$ cat src/rtl/common_rtlrom_fifoctl.sv
// common_rtlrom_fifoctl: pointer/occupancy controller for a 2^WIDTH-entry circular buffer.
// Define COMMON_RTLROM_FIFOCTL_ALMOST_EN to add the registered afull/aempty outputs.
module common_rtlrom_fifoctl #(
    parameter int WIDTH = 2
) (
    input  logic             clk,
    input  logic             resetn,
    input  logic             flush,
    input  logic             wen,
    input  logic             ren,
    input  logic             clr_err,
    output logic [WIDTH-1:0] waddr,
    output logic [WIDTH-1:0] raddr,
    output logic [WIDTH:0]   count,
    output logic             full,
    output logic             empty,
    output logic             push_ok,
    output logic             pop_ok,
    output logic             ovf,
    output logic             udf
`ifdef COMMON_RTLROM_FIFOCTL_ALMOST_EN
    ,
    output logic             afull,
    output logic             aempty
`endif
);
    localparam logic [WIDTH:0] DEPTH = {1'b1, {WIDTH{1'b0}}};

    logic [WIDTH-1:0] waddr_nxt, raddr_nxt;
    logic [WIDTH:0]   count_nxt;

    assign full    = count == DEPTH;
    assign empty   = count == '0;
    assign push_ok = wen & ~full & ~flush;
    assign pop_ok  = ren & ~empty & ~flush;

    // next pointers wrap naturally; count moves only when exactly one side is accepted
    always_comb begin
        waddr_nxt = flush ? '0 : push_ok ? waddr + 1'b1 : waddr;
        raddr_nxt = flush ? '0 : pop_ok ? raddr + 1'b1 : raddr;
        count_nxt = flush ? '0 :
                    (push_ok & ~pop_ok) ? count + 1'b1 :
                    (pop_ok & ~push_ok) ? count - 1'b1 : count;
    end

    // pointer/count state and sticky errors; a new error beats a same-cycle clear
    always_ff @(posedge clk or negedge resetn) begin
        if (!resetn) begin
            waddr <= '0;
            raddr <= '0;
            count <= '0;
            ovf   <= 1'b0;
            udf   <= 1'b0;
        end else begin
            waddr <= waddr_nxt;
            raddr <= raddr_nxt;
            count <= count_nxt;
            ovf   <= (wen & full & ~flush) | (ovf & ~clr_err);
            udf   <= (ren & empty & ~flush) | (udf & ~clr_err);
        end
    end

`ifdef COMMON_RTLROM_FIFOCTL_ALMOST_EN
    // almost flags from the next count so they line up with full/empty
    always_ff @(posedge clk or negedge resetn) begin
        if (!resetn) begin
            afull  <= 1'b0;
            aempty <= 1'b1;
        end else begin
            afull  <= count_nxt >= DEPTH - 1'b1;
            aempty <= count_nxt <= (WIDTH+1)'(1);
        end
    end
`endif
endmodule

$ cat config.mk
export PLATFORM = asap7
export DESIGN_NAME = common_rtlrom_fifoctl
export DESIGN_NICKNAME = d
export VERILOG_FILES = /design/src/rtl/common_rtlrom_fifoctl.sv
export SDC_FILE = /design/constraint.sdc
export NUM_CORES = 1
export LEC_CHECK = 0
export ABC_AREA = 1
export ABC_CLOCK_PERIOD_IN_PS = 571
export BUFFER_PORTS_ARGS = -buffer_cell BUFx2_ASAP7_75t_R
export CAP_MARGIN = 25
export CORE_UTILIZATION = 50
export CORNER = BC
export DETAILED_ROUTE_END_ITERATION = 6
export HOLD_SLACK_MARGIN = 10.0
export PLACE_DENSITY_LB_ADDON = 0.2
export SETUP_SLACK_MARGIN = 15.0
export SYNTH_ARGS = -nofsm -noshare
export SYNTH_HDL_FRONTEND = slang
export SYNTH_SLANG_ARGS = --single-unit
$ cat constraint.sdc
# times in ps, capacitances in fF
create_clock -name clk -period 571 [get_ports clk]
set_clock_uncertainty 20 [all_clocks]
set_input_delay 0 -clock clk [delete_from_list [all_inputs] [get_ports clk]]
set_output_delay 0 -clock clk [all_outputs]
set_load 1 [all_outputs]
# Yosys cells after proc, flatten, opt, wreduce, memory -nomap -nowiden

Index checks and enable logic that the tools add are counted.
W data, S select, Z words.

ROM bits: 0
Output and inout bits: 13
Flip-flop bits (word level): 9
Memory bits (writable): 0
Latch bits: 0
Memories: 0

$lt $le $gt $ge: 0
Equal/unequal tests: 1
Reductions and logical operators: 4
Divide/modulo/power cells: 0
$add $sub $neg: 4
$mul: 0
Shift operators: 0
Muxes and demuxes: 7
Bitwise logic cells: 20

Operator list:

| cell                  | number |
|---|---|
| $and A1 B1 Y1         | 12 |
| $mux W3               | 3 |
| $mux W2               | 4 |
| $not A1 Y1            | 6 |
| $add A2 B1 Y2 const B | 2 |
| $reduce_bool A2 Y1    | 2 |
| $add A3 B1 Y3 const B | 1 |
| $eq A3 B3 Y1 const B  | 1 |
| $logic_not A3 Y1      | 1 |
| $reduce_bool A3 Y1    | 1 |
| $sub A3 B1 Y3 const B | 1 |
| $or A1 B1 Y1          | 2 |

# Longest topological paths before layout

Gate-level depths: netlist of run 1.

Depth in word-level cells: 9
Gate-level depth with buffers: 9
Gate-level depth less buffers: 8

# Worst setup path before layout of run 1

No wires, ideal clock.

Path kind: flip-flop to flip-flop
Start point: register count[0]
End point: register count[2]
Arrival: 195.2 ps
Period minus slack after synthesis: 230.2 ps
Required time: 535.9 ps
Cell stages (with the launch flop): 8
Path slack: 340.8 ps
Cell sequence: DFFASRHQNx1 > AND2x2 > AOI21x1 > NAND2x2 > FAx1 > XNOR2x2 > XOR2x1 > OAI21x1

Elaborated cells between the ends (all ways): 18

RTL lines:

| element                                              | line   | source |
|---|---|---|
| start: declaration                                   | 14     | `output logic [WIDTH:0] count,` |
| start signal: assignment                             | 57     | `count <= count_nxt;` |
| $eq A3 B3 Y1 *                                       | 32     | `assign full = count == DEPTH;` |
| $not A1 Y1 *                                         | 34     | `assign push_ok = wen & ~full & ~flush;` |
| $and A1 B1 Y1 * (2 in a row)                         | 34     |  |
| named net push_ok                                    | 17     | `output logic push_ok,` |
| $and A1 B1 Y1 / $not A1 Y1 (equally long branches)   | 42, 43 |  |
| $mux W3 / $and A1 B1 Y1 (equally long branches)      | 42, 43 |  |
| $mux W3 / $reduce_bool A3 Y1 (equally long branches) | -      |  |

Mark *: on every way through the listed nets, which the timed path passes. The rest lies on a longest branch. The select of a mux whose other input is x is not followed.
A chain may end at the register's enable or synchronous reset.

# Worst setup path after layout of run 1

Start point: register count[0]
End point: register count[2]

Longest elaborated chain between the ends: 8
Elaborated cells between the ends (all ways): 18

Ends and longest elaborated chain:

| element                    | line | source |
|---|---|---|
| $logic_not A3 Y1           | 33   | `assign empty = count == '0;` |
| $not A1 Y1                 | 35   | `assign pop_ok = ren & ~empty & ~flush;` |
| $and A1 B1 Y1 (2 in a row) | 35   |  |
| $not A1 Y1                 | 42   | `(push_ok & ~pop_ok) ? count + 1'b1 :` |
| $and A1 B1 Y1              | 42   |  |
| $mux W3                    | 42   |  |
| $mux W3                    | 41   | `count_nxt = flush ? '0 :` |

Parallel ways exist; a longest one is shown, timed or not. The select of a mux whose other input is x is not followed.

==> implementation parameters, run 1 <==
Parameter                              Value

Layout
  Area growth from synthesis to layout ... 43.6%
  Total non-filler cell area in the finished layout ... 13.6 µm²
  Area occupied by multi-input gates ... 4.96 µm²
  Highest-count cells in the layout ignoring fill and taps ... BUFx2_ASAP7_75t_R, INVx1_ASAP7_75t_R, DFFASRHQNx1_ASAP7_75t_R, TIEHIx1_ASAP7_75t_R
  Nets ... 128
  Number of fillers in the final layout ... 85
  Most common cell after layout, fill and taps aside ... BUFx2_ASAP7_75t_R
  Layout cell share with drive strength beyond 1 ... 48.3%
  Number of antenna cells inserted ... 0
  Sequential cell area ... 3.41 µm²

Placement
  Post-Place Cell Area ... 11.7 µm²
  Number of I/O port buffers ... 18
  DPL Wire Length ... 147 µm
  Final RePlAce weighted congestion ... 0.482

Die
  Floorplan die width ... 6.36 µm
  Chip Height ... 6.36 µm
  Cell Rows ... 15
  Top-Level Pins ... 19
  Placeable core region ... 17.5 µm²
  Overall die area ... 40.4 µm²
  Effective utilization at floorplan ... 54.3%

Global route
  GRT Total Usage ... 6.77%
  Wire length of the first global-routing pass ... 341 µm
  M4 track demand over resource in global routing ... 2.27%
  Largest net degree at the start of global routing ... 10
  M3 Use GR ... 13.7%
  M2 routing resource usage after global routing ... 13.3%
  Number of global-route vias before repair ... 777
  Leftover overflow at the end of global routing ... 0
  Most used routing layer in global routing ... M3

Worst hold path
  Hold/Removal Path Class ... in -> reg

Timing
  Worst Max-Slew Pin Slew ... 66.5 ps
  Share of the clock period used by the worst path after layout ... 42.6%
  Clock period minus final worst setup slack ... 243 ps
  Hold violation count in the final report ... 0
  Max-slew violations ... 0
  Sum of negative setup slack ... 0 ps
  Total setup violations reported at the end of the flow ... 0
  Unrepaired setup endpoints after global routing ... false
  Maximum achievable frequency ... 4.11 GHz
  Rel. slew slack ... 79.2%

Clocking
  Maximum level of the CTS H-tree ... 1
  Clock Latency Late Sink ... 29 ps
  CTS Buf Count ... 3
  Clock root buffer ... BUFx2_ASAP7_75t_R
  TritonCTS clock tree ... built
  # Post-CTS Setup Buffers ... 0
  Bufs on Longest Clock Path ... 2
  Number of buffers added to fix hold violations after cts ... 22
  Number of cells upsized or downsized after cts ... 0
  Clock-pin transition on the worst setup and hold timing paths ... 14 ps
  Total number of clock tree sinks ... 9

Yosys
  Largest cells by area after synthesis ... DFFASRHQNx1_ASAP7_75t_R, OAI21x1_ASAP7_75t_R, NOR2x1_ASAP7_75t_R
  Largest area contributor in the netlist ... DFFASRHQNx1_ASAP7_75t_R
  Portion of the post-synthesis area used by sequential elements ... 35.9%
  Post-synthesis instance area ... 9.49 µm²
  Number of distinct library cell variants in the gate-level netlist after synthesis ... 22
  Synthesis warning total ... 1
  Count of state elements after synthesis ... 9
  Post-Synthesis Mean Instance Area ... 0.136 µm²
  Number of instances in the synthesized netlist ... 70
  Share of the synthesized area in the top cell type ... 35.9%

Setup path
  Required time at the worst-slack endpoint ... 567 ps
  Highest fanout seen on the critical path ... 5
  Largest incremental delay on the critical path ... 61 ps
  Critical Path AT ... 239 ps
  Kind of critical path ... reg -> reg
  Cells along the critical path ... AND2x2 -> AOI21x1 -> NAND2x2 -> FAx1 -> XNOR2x2 -> XOR2x1 -> OAI21x1
  Slowest cell on the critical path ... DFFASRHQNx1_ASAP7_75t_R
  Startpoint type of the worst setup path ... flop
  Critical path capture point type ... flop

Drt
  Overall routed net length ... 196 µm
  Residual antenna-violating net count after detailed routing ... 0
  Number of DRC violations after detailed-routing iteration 0 ... 16
  DRC errors left ... 0
  WL/cell ... 1.31 µm
  Total via count after detailed routing ... 789
  Number of search-and-repair iterations in the first detailed-routing pass ... 2
  Drt via density ... 5.26

Power
  Worst voltage drop across the vdd grid ... 3.11 mV
  Leakage power ... 0.00680 µW
  PD cells ... 9670 nW/µm²

Outcome
  Run status ... finished, final reports clean

Flow run
  Max-cap violations ... 0
-- synth_stat cells, drive strengths merged --
cell	number
XNOR2	1
INV	15
AND2	1
BUF	2
AND3	3
XOR2	2
DFFASRHQN	9
NAND2	6
OA21	1
AOI21	2
TIEHI	1
FA	1
AO32	2
OAI21	8
NAND3	1
AO21	3
NOR2	12
-- logic make-up after synthesis --
family	synth area share [%]
AND/OR/NAND/NOR	26.3
buffers and inverters	11.4
AO/OA/AOI/OAI	18.6
flip-flops	35.9
XOR/XNOR	5.22
adder cells (fa/ha/maj)	2.15
other	0.461
-- through the flow --
step	worst slack (ps)	instances	hold slack, ps	total power (µW)	util (%)
2_1_floorplan	341	78	-36.9	96.1	-
3_3_place_gp	335	124	-15.1	108	67.1
3_5_place_dp	331	124	-15.1	109	67.1
4_1_cts	328	150	11.1	132	77.9
5_1_grt	322	150	12.9	137	77.9
6_report	328	150	11.6	132	77.9
-- path summary, 6_finish.rpt --
kind | endpoint | slack (ps) | cells past startpoint | startpoint
hold reg to reg | count[1]$_DFFE_PN0P_ | 31 | 1 | count[1]$_DFFE_PN0P_
setup / recovery | count[2]$_DFFE_PN0P_ | 328 | 7 | count[0]$_DFFE_PN0P_
setup reg to reg | count[2]$_DFFE_PN0P_ | 328 | 7 | count[0]$_DFFE_PN0P_
min in group asynchronous | waddr[1]$_DFFE_PN0P_ | 19 | 7 | resetn
hold / removal | raddr[1]$_DFFE_PN0P_ | 12 | 6 | ren
max in group asynchronous | count[0]$_DFFE_PN0P_ | 500 | 7 | resetn
-- report_power, final --
group	switching [µW]	internal, µW
clock	8.87	9.27
sequential	10.4	26.7
combinational	40.9	35.6
total	60.2	71.6
-- metal layers --
layer  vias up  share of wire (%)  wire, µm
M1         302                  -         -
M2         417                 33        64
M5           0                5.1        10
M7           -                  0         0
M6           0                  0         0
M4          15                9.7        19
M3          55                 52       101
-- registers in the layout, indices dropped and copies added, names as in the netlist --
| signal | flops |
|---|---|
| waddr | 2 |
| count | 3 |
| raddr | 2 |
| udf | 1 |
| ovf | 1 |
-- final cells by class --
type / count / share of cell area, %
clock buffer: 4 / 2.14
sequential: 9 / 25.0
timing repair buffer: 40 / 21.4
tie: 9 / 2.89
tap: 30 / 6.42
multi-input combinational: 43 / 36.4
inverter: 15 / 5.78
-- critical path, delay by kind of cell (launching register included) --
| kind | cells | cell delay [ps] |
|---|---|---|
| flops | 1 | 61 |
| xor+xnor | 2 | 49 |
| simple gates | 2 | 44 |
| compound gates | 2 | 32 |
| fa+ha+maj | 1 | 21 |
(Power assumes the default switching activity.)
==> inputs of run 2 (changes only) <==
- ABC_AREA: 1 -> 0
- ABC_CLOCK_PERIOD_IN_PS: 571 -> 205
- CORE_UTILIZATION: 50 -> 46
- clock period: 571 -> 205 ps (I/O delays scaled with it)
==> implementation parameters, run 2 <==
Parameter                              Value

Placement
  Total placed cells including tap cells ... 128
  Pre-CTS setup slack ... -24.8 ps
  Number of I/O port buffers ... 18
  DPL Wire Length ... 146 µm
  Final RePlAce weighted congestion ... 0.497
  Post-Place Cell Area ... 11.9 µm²

Yosys
  Number of distinct library cell variants in the gate-level netlist after synthesis ... 26
  Largest cells by area after synthesis ... DFFASRHQNx1_ASAP7_75t_R, INVx1_ASAP7_75t_R, AO31x2_ASAP7_75t_R
  Most numerous cell in the Yosys netlist ... INVx1_ASAP7_75t_R
  Post-synthesis instance area ... 8.62 µm²
  Count of state elements after synthesis ... 9
  Share of the synthesized area in the top cell type ... 39.6%
  Post-Synthesis Mean Instance Area ... 0.137 µm²
  Portion of the post-synthesis area used by sequential elements ... 39.6%
  Number of instances in the synthesized netlist ... 63
  Ys flop type ... DFFASRHQNx1_ASAP7_75t_R
  Synthesis warning total ... 1
  Asr flop ratio synth ... 100%
  List of most frequent post-synthesis cells ... INVx1_ASAP7_75t_R, DFFASRHQNx1_ASAP7_75t_R, AO21x1_ASAP7_75t_R
  Largest area contributor in the netlist ... DFFASRHQNx1_ASAP7_75t_R

Layout
  Nets ... 133
  Number of antenna cells inserted ... 0
  Largest register FFs ... 3
  Cell Count, Final, Fillers Out ... 155
  Layout cell share with drive strength beyond 1 ... 58.4%
  Highest-count cells in the layout ignoring fill and taps ... BUFx2_ASAP7_75t_R, INVx1_ASAP7_75t_R, BUFx3_ASAP7_75t_R
  Register name with the most flops ... count
  Most common cell after layout, fill and taps aside ... BUFx2_ASAP7_75t_R
  Total non-filler cell area in the finished layout ... 14.2 µm²
  Area growth from synthesis to layout ... 64.5%
  Leading registers by flop count ... count x3, raddr x2, waddr x2

Clocking
  Total number of clock tree sinks ... 9
  Clock Latency Late Sink ... 28 ps
  TritonCTS clock tree ... built
  Clock-pin transition on the worst setup and hold timing paths ... 13 ps
  Maximum level of the CTS H-tree ... 1
  Clock root buffer ... BUFx2_ASAP7_75t_R
  CTS Buf Count ... 3
  Bufs on Longest Clock Path ... 2

Global route
  Wire length of the first global-routing pass ... 344 µm
  Number of global-route vias before repair ... 798
  Leftover overflow at the end of global routing ... 0
  GRT Total Usage ... 6.86%
  Largest net degree at the start of global routing ... 10

Setup path
  Register-to-register setup slack ... -30 ps
  Number of cells traversed by the worst register-to-register path ... 8
  Kind of critical path ... reg -> reg
  Startpoint type of the worst setup path ... flop
  RR Endpoint ... count[2]$_DFFE_PN0P_
  Required time at the worst-slack endpoint ... 210 ps
  Startpoint of the worst register-to-register path ... count[2]$_DFFE_PN0P_
  Critical Path AT ... 240 ps
  Critical path capture point type ... flop
  Highest fanout seen on the critical path ... 3

Die
  Floorplan die width ... 6.33 µm
  Overall die area ... 40.0 µm²
  Placeable core region ... 17.3 µm²
  Chip Height ... 6.33 µm
  Effective utilization at floorplan ... 49.9%
  Cell Rows ... 15
  Top-Level Pins ... 19

Power
  Power share of the clock group ... 11.9%
  Power spent charging and discharging nets ... 154 µW
  Worst voltage drop across the vdd grid ... 8.73 mV
  Seq pwr share ... 22.8%
  Fraction of power consumed by combinational cells ... 65.4%
  Overall power ... 415 µW
  Leakage power ... 0.00777 µW
  PD cells ... 29300 nW/µm²
  Switching share of power ... 37.1%
  Internal power summed over all cells ... 261 µW

Flow run
  Max-cap violations ... 0

Timing
  Clock period minus final worst setup slack ... 235 ps
  Worst Max-Slew Pin Slew ... 46.7 ps
  Hold violation count in the final report ... 0
  Share of the clock period used by the worst path after layout ... 115%
  Maximum achievable frequency ... 4.25 GHz
  Unrepaired setup endpoints after global routing ... true
  Total setup violations reported at the end of the flow ... 1
  Rel. slew slack ... 85.4%
  Slack of the critical path ... -30.2 ps
  Worst hold margin ... 10.7 ps
  Max-slew violations ... 0

Worst hold path
  Worst Hold Depth ... 5
  Start point of the worst min-delay path ... ren
  Worst Hold Endpoint ... count[2]$_DFFE_PN0P_
  Hold/Removal Path Class ... in -> reg

Drt
  Number of DRC violations after detailed-routing iteration 0 ... 31
  DRC errors left ... 0
  Residual antenna-violating net count after detailed routing ... 0
  Drt via density ... 5.25
  Overall routed net length ... 209 µm
  WL/cell ... 1.35 µm
  Number of search-and-repair iterations in the first detailed-routing pass ... 2
  Total via count after detailed routing ... 813

Outcome
  Run status ... finished with violations
  Violated checks ... setup timing
run 2: critical path, cell delays in order, from the launching register on:
cell	delay, ps
DFFASRHQNx1_ASAP7_75t_R	49
AND3x4_ASAP7_75t_R	26
OR3x2_ASAP7_75t_R	26
NAND2x2_ASAP7_75t_R	12
FAx1_ASAP7_75t_R	19
BUFx3_ASAP7_75t_R	19
OR4x1_ASAP7_75t_R	26
OA21x2_ASAP7_75t_R	13
OA211x2_ASAP7_75t_R	21
run 2: layer usage:
layer	vias up	routed length, µm	global-route usage [%]
M7	-	0	0
M6	0	0	0
M5	0	10	4.11
M4	13	21	2.27
M3	59	111	14.3
M2	420	65	12.9
M1	321	-	-
run 2: what timing repair did:
| item | CTS | global route |
|---|---|---|
| hold buffers | 18 | 0 |
| setup buffers | 3 | 2 |
| endpoints found under the setup margin | 3 | 6 |
| pin swaps | 1 | 7 |
| hold endpoints to repair | 18 | 0 |
| resized for setup | 0 | 4 |
| gates cloned | 0 | 0 |
run 2: final cells by class:
type                       count  area [µm²]
clock buffer                   4       0.292
fill                          92        3.11
inverter                      16       0.773
multi-input combinational     37        4.45
sequential                     9        3.41
tap                           30       0.875
tie                            9       0.394
timing repair buffer          50        3.98
run 2: kinds of logic (layout without fill, tap and decap cells):
logic type	count (synthesis)	count (layout)	share of synthesized area, %
simple gates	18	18	21.2
fa+ha+maj	1	1	2.37
compound gates	16	16	23.5
other cells	1	9	0.508
buf+inv	16	70	8.97
flops	9	9	39.6
xor+xnor	2	2	3.89
run 2: how the worst max path moves through the flow:
| stage | from | end | slack (ps) | cells past startpoint |
|---|---|---|---|---|
| 5_1_grt | count[2]$_DFFE_PN0P_ | count[2]$_DFFE_PN0P_ | -35 | 8 |
| 6_report | count[2]$_DFFE_PN0P_ | count[2]$_DFFE_PN0P_ | -30 | 8 |
| 2_1_floorplan | count[1]$_DFFE_PN0P_ | count[2]$_DFFE_PN0P_ | -42 | 8 |
| 3_5_place_dp | count[2]$_DFFE_PN0P_ | count[2]$_DFFE_PN0P_ | -25 | 8 |
| 4_1_cts | count[1]$_DFFE_PN0P_ | count[2]$_DFFE_PN0P_ | -27 | 8 |
| 3_3_place_gp | count[2]$_DFFE_PN0P_ | count[2]$_DFFE_PN0P_ | -21 | 8 |
run 2: power by group through the flow:
stage               sequential, µW  combinational (µW)  clock (µW)
global placement              95.2                 234           0
finish                        94.3                 271        49.3
global route                  95.7                 282        52.0
floorplan                     99.3                 145           0
detailed placement            95.4                 237           0
CTS                           94.1                 255        49.0
run 2: stage by stage:
step / TNS [ps] / util, %
after global routing: -36.1 / 82.0
final: -30.2 / 82.0
after CTS: -27.4 / 79.9
after global placement: -21.1 / 69.1
after detailed placement: -24.8 / 69.1
after floorplan: -59.1 / -
==> inputs of run 3 (changes only) <==
- CORE_UTILIZATION: 46 -> 48
- CTS_BUF_LIST: not set -> BUFx8_ASAP7_75t_R
==> implementation parameters, run 3 (synthesized netlist as in run 2, its figures left out) <==
Parameter                              Value

Die
  Floorplan die width ... 6.24 µm
  Effective utilization at floorplan ... 51.2%
  Overall die area ... 38.9 µm²
  Placeable core region ... 16.8 µm²
  Cell Rows ... 15
  Top-Level Pins ... 19
  Chip Height ... 6.24 µm

Power
  Internal power summed over all cells ... 295 µW
  Overall power ... 448 µW
  Fraction of power consumed by combinational cells ... 58.2%
  Power spent charging and discharging nets ... 153 µW
  PD cells ... 30900 nW/µm²
  Leakage power ... 0.00797 µW
  Power share of the clock group ... 20.7%
  Seq pwr share ... 21.1%
  Switching share of power ... 34.1%
  Worst voltage drop across the vdd grid ... 8.02 mV

Layout
  Layout cell share with drive strength beyond 1 ... 57.1%
  Largest register FFs ... 3
  Post-layout utilization of the core ... 86.1%
  Leading registers by flop count ... count x3, raddr x2, waddr x2
  Most common cell after layout, fill and taps aside ... BUFx2_ASAP7_75t_R
  Number of antenna cells inserted ... 0
  Area growth from synthesis to layout ... 68.2%
  Highest-count cells in the layout ignoring fill and taps ... BUFx2_ASAP7_75t_R, INVx1_ASAP7_75t_R, BUFx3_ASAP7_75t_R
  Register name with the most flops ... count
  Nets ... 134

Clocking
  Clock root buffer ... BUFx8_ASAP7_75t_R
  Total number of clock tree sinks ... 9
  Clock Latency Late Sink ... 32 ps
  Bufs on Longest Clock Path ... 2
  CTS Buf Count ... 3
  Maximum level of the CTS H-tree ... 1
  Clock-pin transition on the worst setup and hold timing paths ... 8 ps
  TritonCTS clock tree ... built

Timing
  Hold violation count in the final report ... 0
  Worst Max-Slew Pin Slew ... 44.2 ps
  Maximum achievable frequency ... 4.35 GHz
  Share of the clock period used by the worst path after layout ... 112%
  Unrepaired setup endpoints after global routing ... true
  Max-slew violations ... 0
  Slack of the critical path ... -25.0 ps
  Total setup violations reported at the end of the flow ... 1
  Rel. slew slack ... 86.2%
  Clock period minus final worst setup slack ... 230 ps

Setup path
  Highest fanout seen on the critical path ... 3
  Critical path capture point type ... flop
  CP Launch Point ... count[2]$_DFFE_PN0P_
  Most Frequent Cell on Critical Path ... NAND2x1_ASAP7_75t_R
  Top delay family on crit path ... simple AND/OR/NAND/NOR gates
  Critical Path AT ... 238 ps
  Count of buffering cells on the critical path with inverters included ... 0
  Cells along the critical path ... AND3x4 -> OR3x2 -> NAND2x1 -> FAx1 -> NAND2x1 -> OA21x2 -> OAI21x1 -> OA211x2
  Startpoint of the worst register-to-register path ... count[2]$_DFFE_PN0P_
  Number of cells traversed by the worst register-to-register path ... 8
  RR Endpoint ... count[2]$_DFFE_PN0P_
  Register-to-register setup slack ... -25 ps
  Largest incremental delay on the critical path ... 48 ps
  Required time at the worst-slack endpoint ... 213 ps
  Cell depth of the worst setup path ... 8
  Capturing instance or port of the critical path ... count[2]$_DFFE_PN0P_
  Kind of critical path ... reg -> reg
  Slowest cell on the critical path ... DFFASRHQNx1_ASAP7_75t_R
  Startpoint type of the worst setup path ... flop

Outcome
  Run status ... finished with violations
  Violated checks ... setup timing

Drt
  Drt via density ... 5.28
  Overall routed net length ... 213 µm
  WL/cell ... 1.37 µm
  Routed length on M4 ... 19 µm
  DRC errors left ... 0
  Routed length on M2 ... 66 µm
  Number of DRC violations after detailed-routing iteration 0 ... 14
  M3 wire length ... 116 µm
  Total via count after detailed routing ... 823
  Residual antenna-violating net count after detailed routing ... 0
  Number of search-and-repair iterations in the first detailed-routing pass ... 2

Global route
  Wire length of the first global-routing pass ... 324 µm
  Leftover overflow at the end of global routing ... 0
  Number of global-route vias before repair ... 842
  Largest net degree at the start of global routing ... 10
  GRT Total Usage ... 7.12%

Placement
  DPL Wire Length ... 145 µm
  Final RePlAce weighted congestion ... 0.495
  Pre-CTS setup slack ... -22.6 ps
  Number of I/O port buffers ... 18

Worst hold path
  Hold/Removal Path Class ... in -> reg

Flow run
  Max-cap violations ... 0
## run 3: cell count changes in the layout (fill, tap and decap cells not counted), sizes merged
cell	delta
INV	+1
## run 3: layer usage
metal / share of wire (%) / global-route usage (%)
M2: 31 / 12.1
M3: 54 / 16.3
M4: 8.9 / 2.20
M5: 5.2 / 3.92
M6: 0 / 0
M7: 0 / 0
## run 3: how the worst min path moves through the flow
stage / start / to / slack [ps] / cells after the start
after floorplan: resetn / count[0]$_DFFE_PN0P_ / -37 / 0
after global placement: resetn / waddr[0]$_DFFE_PN0P_ / -15 / 1
after detailed placement: resetn / waddr[0]$_DFFE_PN0P_ / -15 / 1
after CTS: clr_err / ovf$_DFF_PN0_ / 11 / 7
after global routing: clr_err / ovf$_DFF_PN0_ / 14 / 7
final: clr_err / ovf$_DFF_PN0_ / 12 / 7
## run 3: repair_timing
item | CTS | global route
hold buffers | 21 | 0
pin swaps | 1 | 2
setup buffers | 2 | 1
resized for setup | 0 | 4
hold endpoints to repair | 18 | 0
endpoints found under the setup margin | 4 | 6
## run 3: power groups by stage
stage	clock network (µW)	registers [µW]	logic, µW
after global placement	0	95.1	234
after CTS	93.6	94.6	255
after detailed placement	0	95.6	237
after floorplan	0	99.3	145
after global routing	95.3	96.1	271
final	92.8	94.7	261
## run 3: final cells by class
class	count	area (µm²)
clock buffers	3	0.525
clock inverters	1	0.0437
fillers	73	2.35
inverters	16	0.773
multi-input cells	37	4.39
flip-flops and latches	9	3.41
well taps	30	0.875
tie cells	9	0.394
repair buffers	51	4.08
## run 3: tightest hold or removal path: cells and delay by family
kind	cells	cell delay [ps]
buf+inv	6	62
compound gates	1	13
## run 3: per-stage QoR
step / TNS (ps) / cell area, µm² / instances / hold slack (ps)
after global placement: -20.9 / 11.9 / 128 / -15.0
after detailed placement: -22.6 / 11.9 / 128 / -15.0
final: -25.0 / 14.5 / 156 / 11.8
after global routing: -31.4 / 14.5 / 156 / 13.5
after floorplan: -59.1 / 8.97 / 71 / -36.9
after CTS: -23.3 / 14.2 / 155 / 10.9
